--- config.mk ---
export PLATFORM = asap7
export DESIGN_NAME = uart_rx
export DESIGN_NICKNAME = d
export VERILOG_FILES = /design/src/rtl/uart_rx.sv
export SDC_FILE = /design/constraint.sdc
export NUM_CORES = 1
export LEC_CHECK = 0
export ABC_CLOCK_PERIOD_IN_PS = 260
export BUFFER_PORTS_ARGS = -buffer_cell BUFx2_ASAP7_75t_R
export CAP_MARGIN = 30
export CELL_PAD_IN_SITES_DETAIL_PLACEMENT = 0
export CELL_PAD_IN_SITES_GLOBAL_PLACEMENT = 1
export CORE_UTILIZATION = 40
export CORNER = BC
export CTS_CLUSTER_SIZE = 12
export DETAILED_ROUTE_END_ITERATION = 8
export PLACE_DENSITY_LB_ADDON = 0.25
export SETUP_SLACK_MARGIN = 30.0
export SYNTH_ARGS = -nofsm -noshare
export SYNTH_HDL_FRONTEND = slang
export SYNTH_SLANG_ARGS = --single-unit
--- constraint.sdc ---
# times in ps, capacitances in fF
create_clock -name CLK -period 260 [get_ports CLK]
set_input_delay 52 -clock CLK [delete_from_list [all_inputs] [get_ports CLK]]
set_output_delay 52 -clock CLK [all_outputs]
set_load 1 [all_outputs]
--- src/rtl/uart_rx.sv ---
// ---------------------------------------------------------------------------
// uart_rx : 8N1 UART receiver, data bits MSB first.
//
// Recovers bytes from an asynchronous serial line that idles high. A frame is
// one low start bit, eight data bits (first one lands in DATA_OUT[7]) and one
// high stop bit, each CLKS_PER_BIT clocks long. Every bit is sampled once, at
// its middle, counted from the detected start edge.
//
// Ports
//   CLK        input   1  system clock, rising edge
//   RST_N      input   1  synchronous reset, active low
//   RX_EN      input   1  receive enable, only looked at while idle
//   RX_IN      input   1  asynchronous serial line
//   DATA_OUT   output  8  last good byte, held until the next good frame
//   VALID      output  1  one-cycle pulse, DATA_OUT just updated
//   FRAME_ERR  output  1  one-cycle pulse, stop bit sampled low
//   BUSY       output  1  high whenever the receiver is not idle
// ---------------------------------------------------------------------------
module uart_rx #(
  parameter int CLKS_PER_BIT = 434,
  parameter int HALF_BIT     = CLKS_PER_BIT / 2
) (
  input  logic       CLK,
  input  logic       RST_N,
  input  logic       RX_EN,
  input  logic       RX_IN,
  output logic [7:0] DATA_OUT,
  output logic       VALID,
  output logic       FRAME_ERR,
  output logic       BUSY
);

  localparam int CW = $clog2(CLKS_PER_BIT);
  typedef logic [CW-1:0] cnt_t;

  localparam cnt_t BIT_LAST  = cnt_t'(CLKS_PER_BIT - 1);
  localparam cnt_t HALF_LAST = cnt_t'(HALF_BIT - 1);

  typedef enum logic [2:0] {
    S_IDLE  = 3'd0,
    S_START = 3'd1,
    S_DATA  = 3'd2,
    S_STOP  = 3'd3,
    S_BREAK = 3'd4
  } state_e;

  logic       rx_meta_q;
  logic       rx_s_q;
  state_e     state_q, state_d;
  cnt_t       cnt_q, cnt_d;
  logic [2:0] idx_q, idx_d;
  logic [7:0] shift_q, shift_d;
  logic [7:0] data_q, data_d;
  logic       valid_q, valid_d;
  logic       ferr_q, ferr_d;
  logic       busy_q, busy_d;

  // Two-flop synchronizer; resets to the idle (high) line level so a reset
  // can never look like a start edge.
  always_ff @(posedge CLK) begin
    if (!RST_N) begin
      rx_meta_q <= 1'b1;
      rx_s_q    <= 1'b1;
    end else begin
      rx_meta_q <= RX_IN;
      rx_s_q    <= rx_meta_q;
    end
  end

  // State, counters and registered outputs.
  always_ff @(posedge CLK) begin
    if (!RST_N) begin
      state_q <= S_IDLE;
      cnt_q   <= '0;
      idx_q   <= 3'd0;
      shift_q <= 8'h00;
      data_q  <= 8'h00;
      valid_q <= 1'b0;
      ferr_q  <= 1'b0;
      busy_q  <= 1'b0;
    end else begin
      state_q <= state_d;
      cnt_q   <= cnt_d;
      idx_q   <= idx_d;
      shift_q <= shift_d;
      data_q  <= data_d;
      valid_q <= valid_d;
      ferr_q  <= ferr_d;
      busy_q  <= busy_d;
    end
  end

  // Next-state and output logic of the frame FSM.
  always_comb begin
    state_d = state_q;
    cnt_d   = cnt_q;
    idx_d   = idx_q;
    shift_d = shift_q;
    data_d  = data_q;
    valid_d = 1'b0;
    ferr_d  = 1'b0;

    case (state_q)
      S_IDLE: begin
        cnt_d = '0;
        idx_d = 3'd0;
        // Level check rather than edge: a line already low when RX_EN rises
        // is treated as a start bit.
        if (RX_EN && !rx_s_q) begin
          state_d = S_START;
        end else begin
          state_d = S_IDLE;
        end
      end

      S_START: begin
        if (cnt_q == HALF_LAST) begin
          cnt_d = '0;
          // Line back high at mid start bit means it was only a glitch.
          if (!rx_s_q) begin
            state_d = S_DATA;
          end else begin
            state_d = S_IDLE;
          end
        end else begin
          cnt_d = cnt_q + cnt_t'(1);
        end
      end

      S_DATA: begin
        if (cnt_q == BIT_LAST) begin
          cnt_d   = '0;
          shift_d = {shift_q[6:0], rx_s_q};
          if (idx_q == 3'd7) begin
            idx_d   = 3'd0;
            state_d = S_STOP;
          end else begin
            idx_d = idx_q + 3'd1;
          end
        end else begin
          cnt_d = cnt_q + cnt_t'(1);
        end
      end

      S_STOP: begin
        if (cnt_q == BIT_LAST) begin
          cnt_d = '0;
          if (rx_s_q) begin
            data_d  = shift_q;
            valid_d = 1'b1;
            state_d = S_IDLE;
          end else begin
            ferr_d  = 1'b1;
            state_d = S_BREAK;
          end
        end else begin
          cnt_d = cnt_q + cnt_t'(1);
        end
      end

      S_BREAK: begin
        // Hold off until the line recovers so a long break flags only once.
        cnt_d = '0;
        if (rx_s_q) begin
          state_d = S_IDLE;
        end else begin
          state_d = S_BREAK;
        end
      end

      default: begin
        state_d = S_IDLE;
        cnt_d   = '0;
        idx_d   = 3'd0;
      end
    endcase

    busy_d = (state_d != S_IDLE);
  end

  assign DATA_OUT  = data_q;
  assign VALID     = valid_q;
  assign FRAME_ERR = ferr_q;
  assign BUSY      = busy_q;

endmodule
==> results of run 1 <==
worst max-delay path, delay by kind of cell (launching register included):
family          cells  cell delay [ps]
flops               1               53
compound gates      1               20
simple gates        4              132
repair_timing:
item	4_1_cts	5_1_grt
cloned	0	0
setup endpoints to repair	6	8
resized for setup	1	1
sequential cells by signal, indices dropped and copies added (netlist names):
register / count
cnt_q: 9
DATA_OUT: 8
shift_q: 8
idx_q: 3
state_q: 3
BUSY: 1
FRAME_ERR: 1
VALID: 1
rx_meta_q: 1
rx_s_q: 1
power groups by stage:
stage | logic, mW | registers [mW] | clock network (mW)
after global routing | 0.0100 | 0.210 | 0.189
after floorplan | 0.00758 | 0.218 | 0
after detailed placement | 0.00947 | 0.218 | 0
after global placement | 0.00940 | 0.218 | 0
final | 0.00953 | 0.209 | 0.180
after CTS | 0.00950 | 0.209 | 0.183
how the worst max path moves through the flow:
stage	to	slack [ps]	cells after the start
CTS	DATA_OUT[0]	33	5
detailed placement	shift_q[3]	27	5
global placement	shift_q[4]	31	5
global route	shift_q[1]	37	5
finish	shift_q[7]	44	5
floorplan	shift_q[1]	52	8
cell type report:
cell class / count / area [um2]
fillers: 303 / 31.73
flip-flops and latches: 36 / 10.50
multi-input cells: 104 / 10.37
well taps: 56 / 1.633
inverters: 33 / 1.443
repair buffers: 16 / 1.196
clock buffers: 7 / 1.035
clock inverters: 1 / 0.07290
cell families (layout without fill, tap and decap cells):
| family | after synthesis | after routing | synth area share, % |
|---|---|---|---|
| flip-flops | 36 | 36 | 44.28 |
| buffers and inverters | 47 | 57 | 12.12 |
| AND/OR/NAND/NOR | 70 | 70 | 27.06 |
| XOR/XNOR | 2 | 2 | 1.353 |
| AO/OA/AOI/OAI | 32 | 32 | 15.19 |
placed cells by master (no fill, tap or decap), drive strengths merged:
| cell type | count |
|---|---|
| AND2 | 5 |
| AND3 | 12 |
| AND4 | 4 |
| AND5 | 1 |
| AO21 | 4 |
| AO221 | 1 |
| AO32 | 4 |
| BUF | 23 |
| DFFHQN | 36 |
| INV | 34 |
| NAND2 | 27 |
| NOR2 | 4 |
| OA21 | 3 |
| OA211 | 19 |
| OAI21 | 1 |
| OR2 | 3 |
| OR3 | 6 |
| OR4 | 6 |
| OR5 | 2 |
| XOR2 | 2 |
per-layer routing:
| metal | part of all wire (%) | vias up | routed length, um | GRT usage [%] |
|---|---|---|---|---|
| M7 | 0 | - | 0 | 0 |
| M6 | 0 | 0 | 0 | 0 |
| M5 | 3.7 | 0 | 13 | 2.331 |
| M4 | 4.9 | 16 | 17 | 1.603 |
| M3 | 48 | 50 | 167 | 9.597 |
| M2 | 43 | 820 | 151 | 9.923 |
| M1 | - | 639 | - | - |
synthesized netlist by cell type:
cell and n:
BUFx4f 1, AND2x2 5, OR2x2 3, BUFx12f 1
OR4x2 1, OA211x2 19, XOR2x2 2, AO32x1 4
BUFx3 2, NAND2x1 27, INVx1 33, NOR2x1 4
OR3x4 1, OAI21x1 1, AND3x1 12, BUFx6f 2
OR3x1 5, OR4x1 5, AO21x1 4, OA21x2 3
OR5x1 2, AND4x1 4, BUFx2 8, DFFHQNx1 36
AO221x1 1, AND5x1 1
==> results.md, run 1 <==
* Max IR drop VDD at 4.161 mV
* Hold_sp: RX_IN
* First-pass DRT Iterations at 2
* Routed Antenna Nets at 0
* Worst-Skew Late Latency at 39 ps
* Hold Buf Count CTS at 0
* Max Buffers Root-to-Sink at 2
* Fin. Hold Viols at 0
* Register area share after synthesis at about 44%
* Post-CTS Repair Setup Buffers at 0
* Minimum clock period at between 200 and 250 ps
* CTS Root Cell: BUFx2
* Max-Cap Viols at 0
* Slowest CP cell: OR4x2
* Vias at 1525
* Worst Path Arrival at between 200 and 250 ps
* NumNets Final at 200
* Crit path kind: flop to flop
* Combinational group share of total power at between 2 and 2.5%
* Yosys reg bits at 36
* DR WL/cell at 1.379 um
* Net Sw Frac at 20.53%
* Max H-tree Level at 2
* Die area at between 90 and 100 um2
* RSZ-0062 raised after global routing: no
* Final worst slack at 43.50 ps
* Crit-path max FO at 16
* Die height at approximately 9.7 um
* Drc violations at 0
* Period utilization at 83.27%
* Final std cell area, no fill at 26.24 um2
* Clock power share at 45.2%
* Synth top area share at roughly 44%
* Diode count at 0
* Int Pwr at about 320 uW
* Post-Route Setup TNS at 0 ps
* First-pass GRT wire length at 603 um
* All-Layer GR Usage at slightly below 5%
* Drt initial violations at 39
* Clock sinks at 36
* Max Slew Vio Count at 0
* DP Area at 25.11 um2
* Critical Path Sink Type: flop
* Placed Cells at 245
* CTS Buf Count at 5
* Ys Warns at 1
* Total gr overflow at 0
* Count of final setup violators at 0
* Post-layout util at 45.27%
* Pwr Total at 399.4 uW
* Syn avg cell area at 0.1268 um2
* P_leak at 16.34 nW
* Flop pwr share at between 50% and 60%
* PD cells at 15220 nW/um2
* Final wirelength at 349 um
* Crit path launch type: flop
* Mapped Area at 23.71 um2
* Pre-CTS setup slack at 27.06 ps
* Worst hold slack at 21.57 ps
* Max stage delay on crit path at 57 ps
* Vias per cell at 6.028
* Largest net degree at the start of global routing at 26
* Min-delay worst type: primary input to flop
* Final GP Congestion at 0.4867
* Hold EP: rx_meta_q
* Port-buffer cells at 14
* Worst Path Required at 292 ps
* Relative slew slack at between 80% and 90%
* Ratio of cells with drive above 1 in the final layout at between 30% and 40%
* Actual slew at the worst max-slew pin at 54.83 ps
* Number of global-route vias before repair at around 1500
* Initial Util at 40.90%
* Psw at about 82 uW
* CTS tree: done
* Worst r2r src: cnt_q[1]
* Post-Synthesis Cells at around 190
* Syn Nets at 191
* R2r setup slk at 44 ps
* Fmax achieved at between 4000 and 5000 MHz
* Most frequent CP cell: NAND2x1
* Post-DP HPWL at 249.4 um
* Outcome: complete, no violations
* Core area at approximately 58 um2
* Distinct cells, synth at 26
* Hold depth at 3
* CP Cell Sequence: NAND2x1 > OR5x1 > OR4x2 > NAND2x1 > OA211x2
* Worst reg2reg path depth at 5
* Top area cells in the synthesized netlist: DFFHQNx1 (44%), NAND2x1 (10%), OA211x2 (9.3%)
* Critical Path Start: cnt_q[1]
* Number of I/O pins at 15
* Die Wd at between 9 and 10 um
* Synth area leader: DFFHQNx1
* Area growth syn-to-layout at 10.70%
* # rows at 28
* Reg-to-Reg End: shift_q[7]
* Skew final at just under 4 ps
* Reg clk slew, reported paths at 26 ps
* Final Non-Filler Cells at roughly 250
Power figures use the tool's default switching activity.
==> inputs of run 2 (changes only) <==
Settings changed: ABC_CLOCK_PERIOD_IN_PS 260 to 230.
Clock period 260 ps to 230 ps, I/O delays scaled along.
==> results.md, run 2 (synthesized netlist as in run 1, its figures left out) <==
* Post-Route Setup TNS at 0 ps (unchanged)
* Die height at 9.698 um (unchanged)
* Drc violations at 0 (unchanged)
* Drt initial violations at 26 (-33%)
* Post-CTS Repair Setup Buffers at 0 (unchanged)
* GR peak layer: M2
* Clock sinks at 36 (unchanged)
* Commonest non-fill, non-tap cells in the layout: DFFHQNx1 (36), INVx1 (33), NAND2x1 (27)
* Actual slew at the worst max-slew pin at 51.15 ps (-3.675 ps)
* Port-buffer cells at 14 (unchanged)
* GR Util M3 at 9.044% (-0.55 points)
* Core area at 57.97 um2 (unchanged)
* Post-DP HPWL at 246.3 um (-1.2%)
* PD cells at 16200 nW/um2 (+6.4%)
* Diode count at 0 (unchanged)
* Final GP Congestion at 0.5295 (+8.8%)
* Number of global-route vias before repair at 1387 (-8.1%)
* Largest net degree at the start of global routing at 25 (-3.8%)
* Final wirelength at 354 um (+1.4%)
* Reg-to-Reg End: cnt_q[8]
* R2r setup slk at 35 ps (-9 ps)
* Crit-path max FO at 7 (-9)
* Pwr Total at 424.6 uW (+6.3%)
* Die Wd at 9.698 um (unchanged)
* CTS tree: done
* Worst-Skew Late Latency at 39 ps (about the same)
* NumNets Final at 202 (+1.0%)
* Outcome: complete, no violations
* CTS Buf Count at 5 (unchanged)
* Max H-tree Level at 2 (unchanged)
* Hold Buf Count CTS at 0 (unchanged)
* Initial Util at 40.90% (unchanged)
* Hold depth at 3 (unchanged)
* Worst Path Required at 262 ps (-30 ps)
* Ratio of cells with drive above 1 in the final layout at 30.15% (-0.31 points)
* CTS Root Cell: BUFx2
* Worst r2r src: cnt_q[0]
* Max IR drop VDD at 4.688 mV (+13%)
* Area growth syn-to-layout at 10.58%
* Max-Cap Viols at 0 (unchanged)
* Max FFs per register at 9 (unchanged)
* Placed Cells at 247 (+0.82%)
* Fmax achieved at 5124 MHz (+11%)
* Skew final at 3.271 ps (-0.6089 ps)
* Crit path kind: flop to flop
* Global Route M4 Usage at 1.940% (+0.34 points)
* P_leak at 16.37 nW (+0.19%)
* Hold_sp: RX_IN
* Crit path launch type: flop
* Count of final setup violators at 0 (unchanged)
* DR WL/cell at 1.388 um (+0.64%)
* Hold EP: rx_meta_q
* Worst reg2reg path depth at 5 (unchanged)
* Max Buffers Root-to-Sink at 2 (unchanged)
* First-pass DRT Iterations at 4 (+2)
* Min-delay worst type: primary input to flop
* Die area at 94.05 um2 (unchanged)
* First-pass GRT wire length at 627 um (+4.0%)
* Reg clk slew, reported paths at 26 ps (about the same)
* CTS resizes at 0 (-1)
* All-Layer GR Usage at 5.000% (+0.20 points)
* Final worst slack at 34.83 ps (-8.675 ps)
* Final Non-Filler Cells at 255 (+0.79%)
* Critical Path Sink Type: flop
* Max Slew Vio Count at 0 (unchanged)
* Vias at 1516 (-0.59%)
* Routed Antenna Nets at 0 (unchanged)
* Minimum clock period at 195.2 ps (-21.33 ps)
* Relative slew slack at 84.02% (+1.1 points)
* Fin. Hold Viols at 0 (unchanged)
* Worst Path Arrival at 227 ps (-21 ps)
* Pre-CTS setup slack at 33.99 ps (+6.932 ps)
* Critical Path Start: cnt_q[0]
* # rows at 28 (unchanged)
* RSZ-0062 raised after global routing: no
* Total gr overflow at 0 (unchanged)
* Reg with most FFs: cnt_q
* Grt M2 use at 11.64% (+1.7 points)
* Period utilization at 84.86% (+1.6 points)
* Commonest non-fill, non-tap cell in the layout: DFFHQNx1
* Number of I/O pins at 15 (unchanged)
* Vias per cell at 5.945 (-1.4%)
## run 2: stage by stage
step	instance area (um2)	hold WS, ps	utilization, %
after detailed placement	25.28	31.29	43.61
final	26.21	14.70	45.22
after global placement	25.28	31.26	43.61
after floorplan	23.74	30.38	-
after CTS	26.21	13.37	45.22
after global routing	26.21	13.28	45.22
## run 2: worst max-delay path, cell delays in order (launching register included)
cell and delay (ps):
DFFHQNx1 56, OR5x1 43, OR3x1 29, OR2x2 21, XOR2x2 24, AND2x2 14
## run 2: how the worst max path moves through the flow
stage / slack (ps) / depth (start not counted) / to
finish: 35 / 5 / cnt_q[8]
detailed placement: 34 / 5 / cnt_q[8]
global placement: 35 / 5 / cnt_q[8]
global route: 30 / 6 / shift_q[2]
floorplan: 26 / 8 / shift_q[1]
CTS: 35 / 5 / cnt_q[8]
## run 2: area by class of cell
type,count,area (um2)
Multi-Input combinational cell,104,10.34
Tap cell,56,1.633
Timing Repair Buffer,18,1.371
Inverter,33,1.443
Clock buffer,7,0.8311
Clock inverter,1,0.1021
Fill cell,310,31.76
Sequential cell,36,10.50
## run 2: layer usage
metal | share of wire, % | wire [um]
M2 | 43 | 153
M3 | 46 | 163
M4 | 6.8 | 24
M5 | 3.4 | 12
M6 | 0 | 0
M7 | 0 | 0
## run 2: power breakdown
part	internal (mW)	leakage, nW	switching [mW]
Combinational	0.00444	9.74	0.00583
Sequential	0.235	5.88	0.00147
Clock	0.0919	0.756	0.0856
Total	0.332	16.4	0.0929
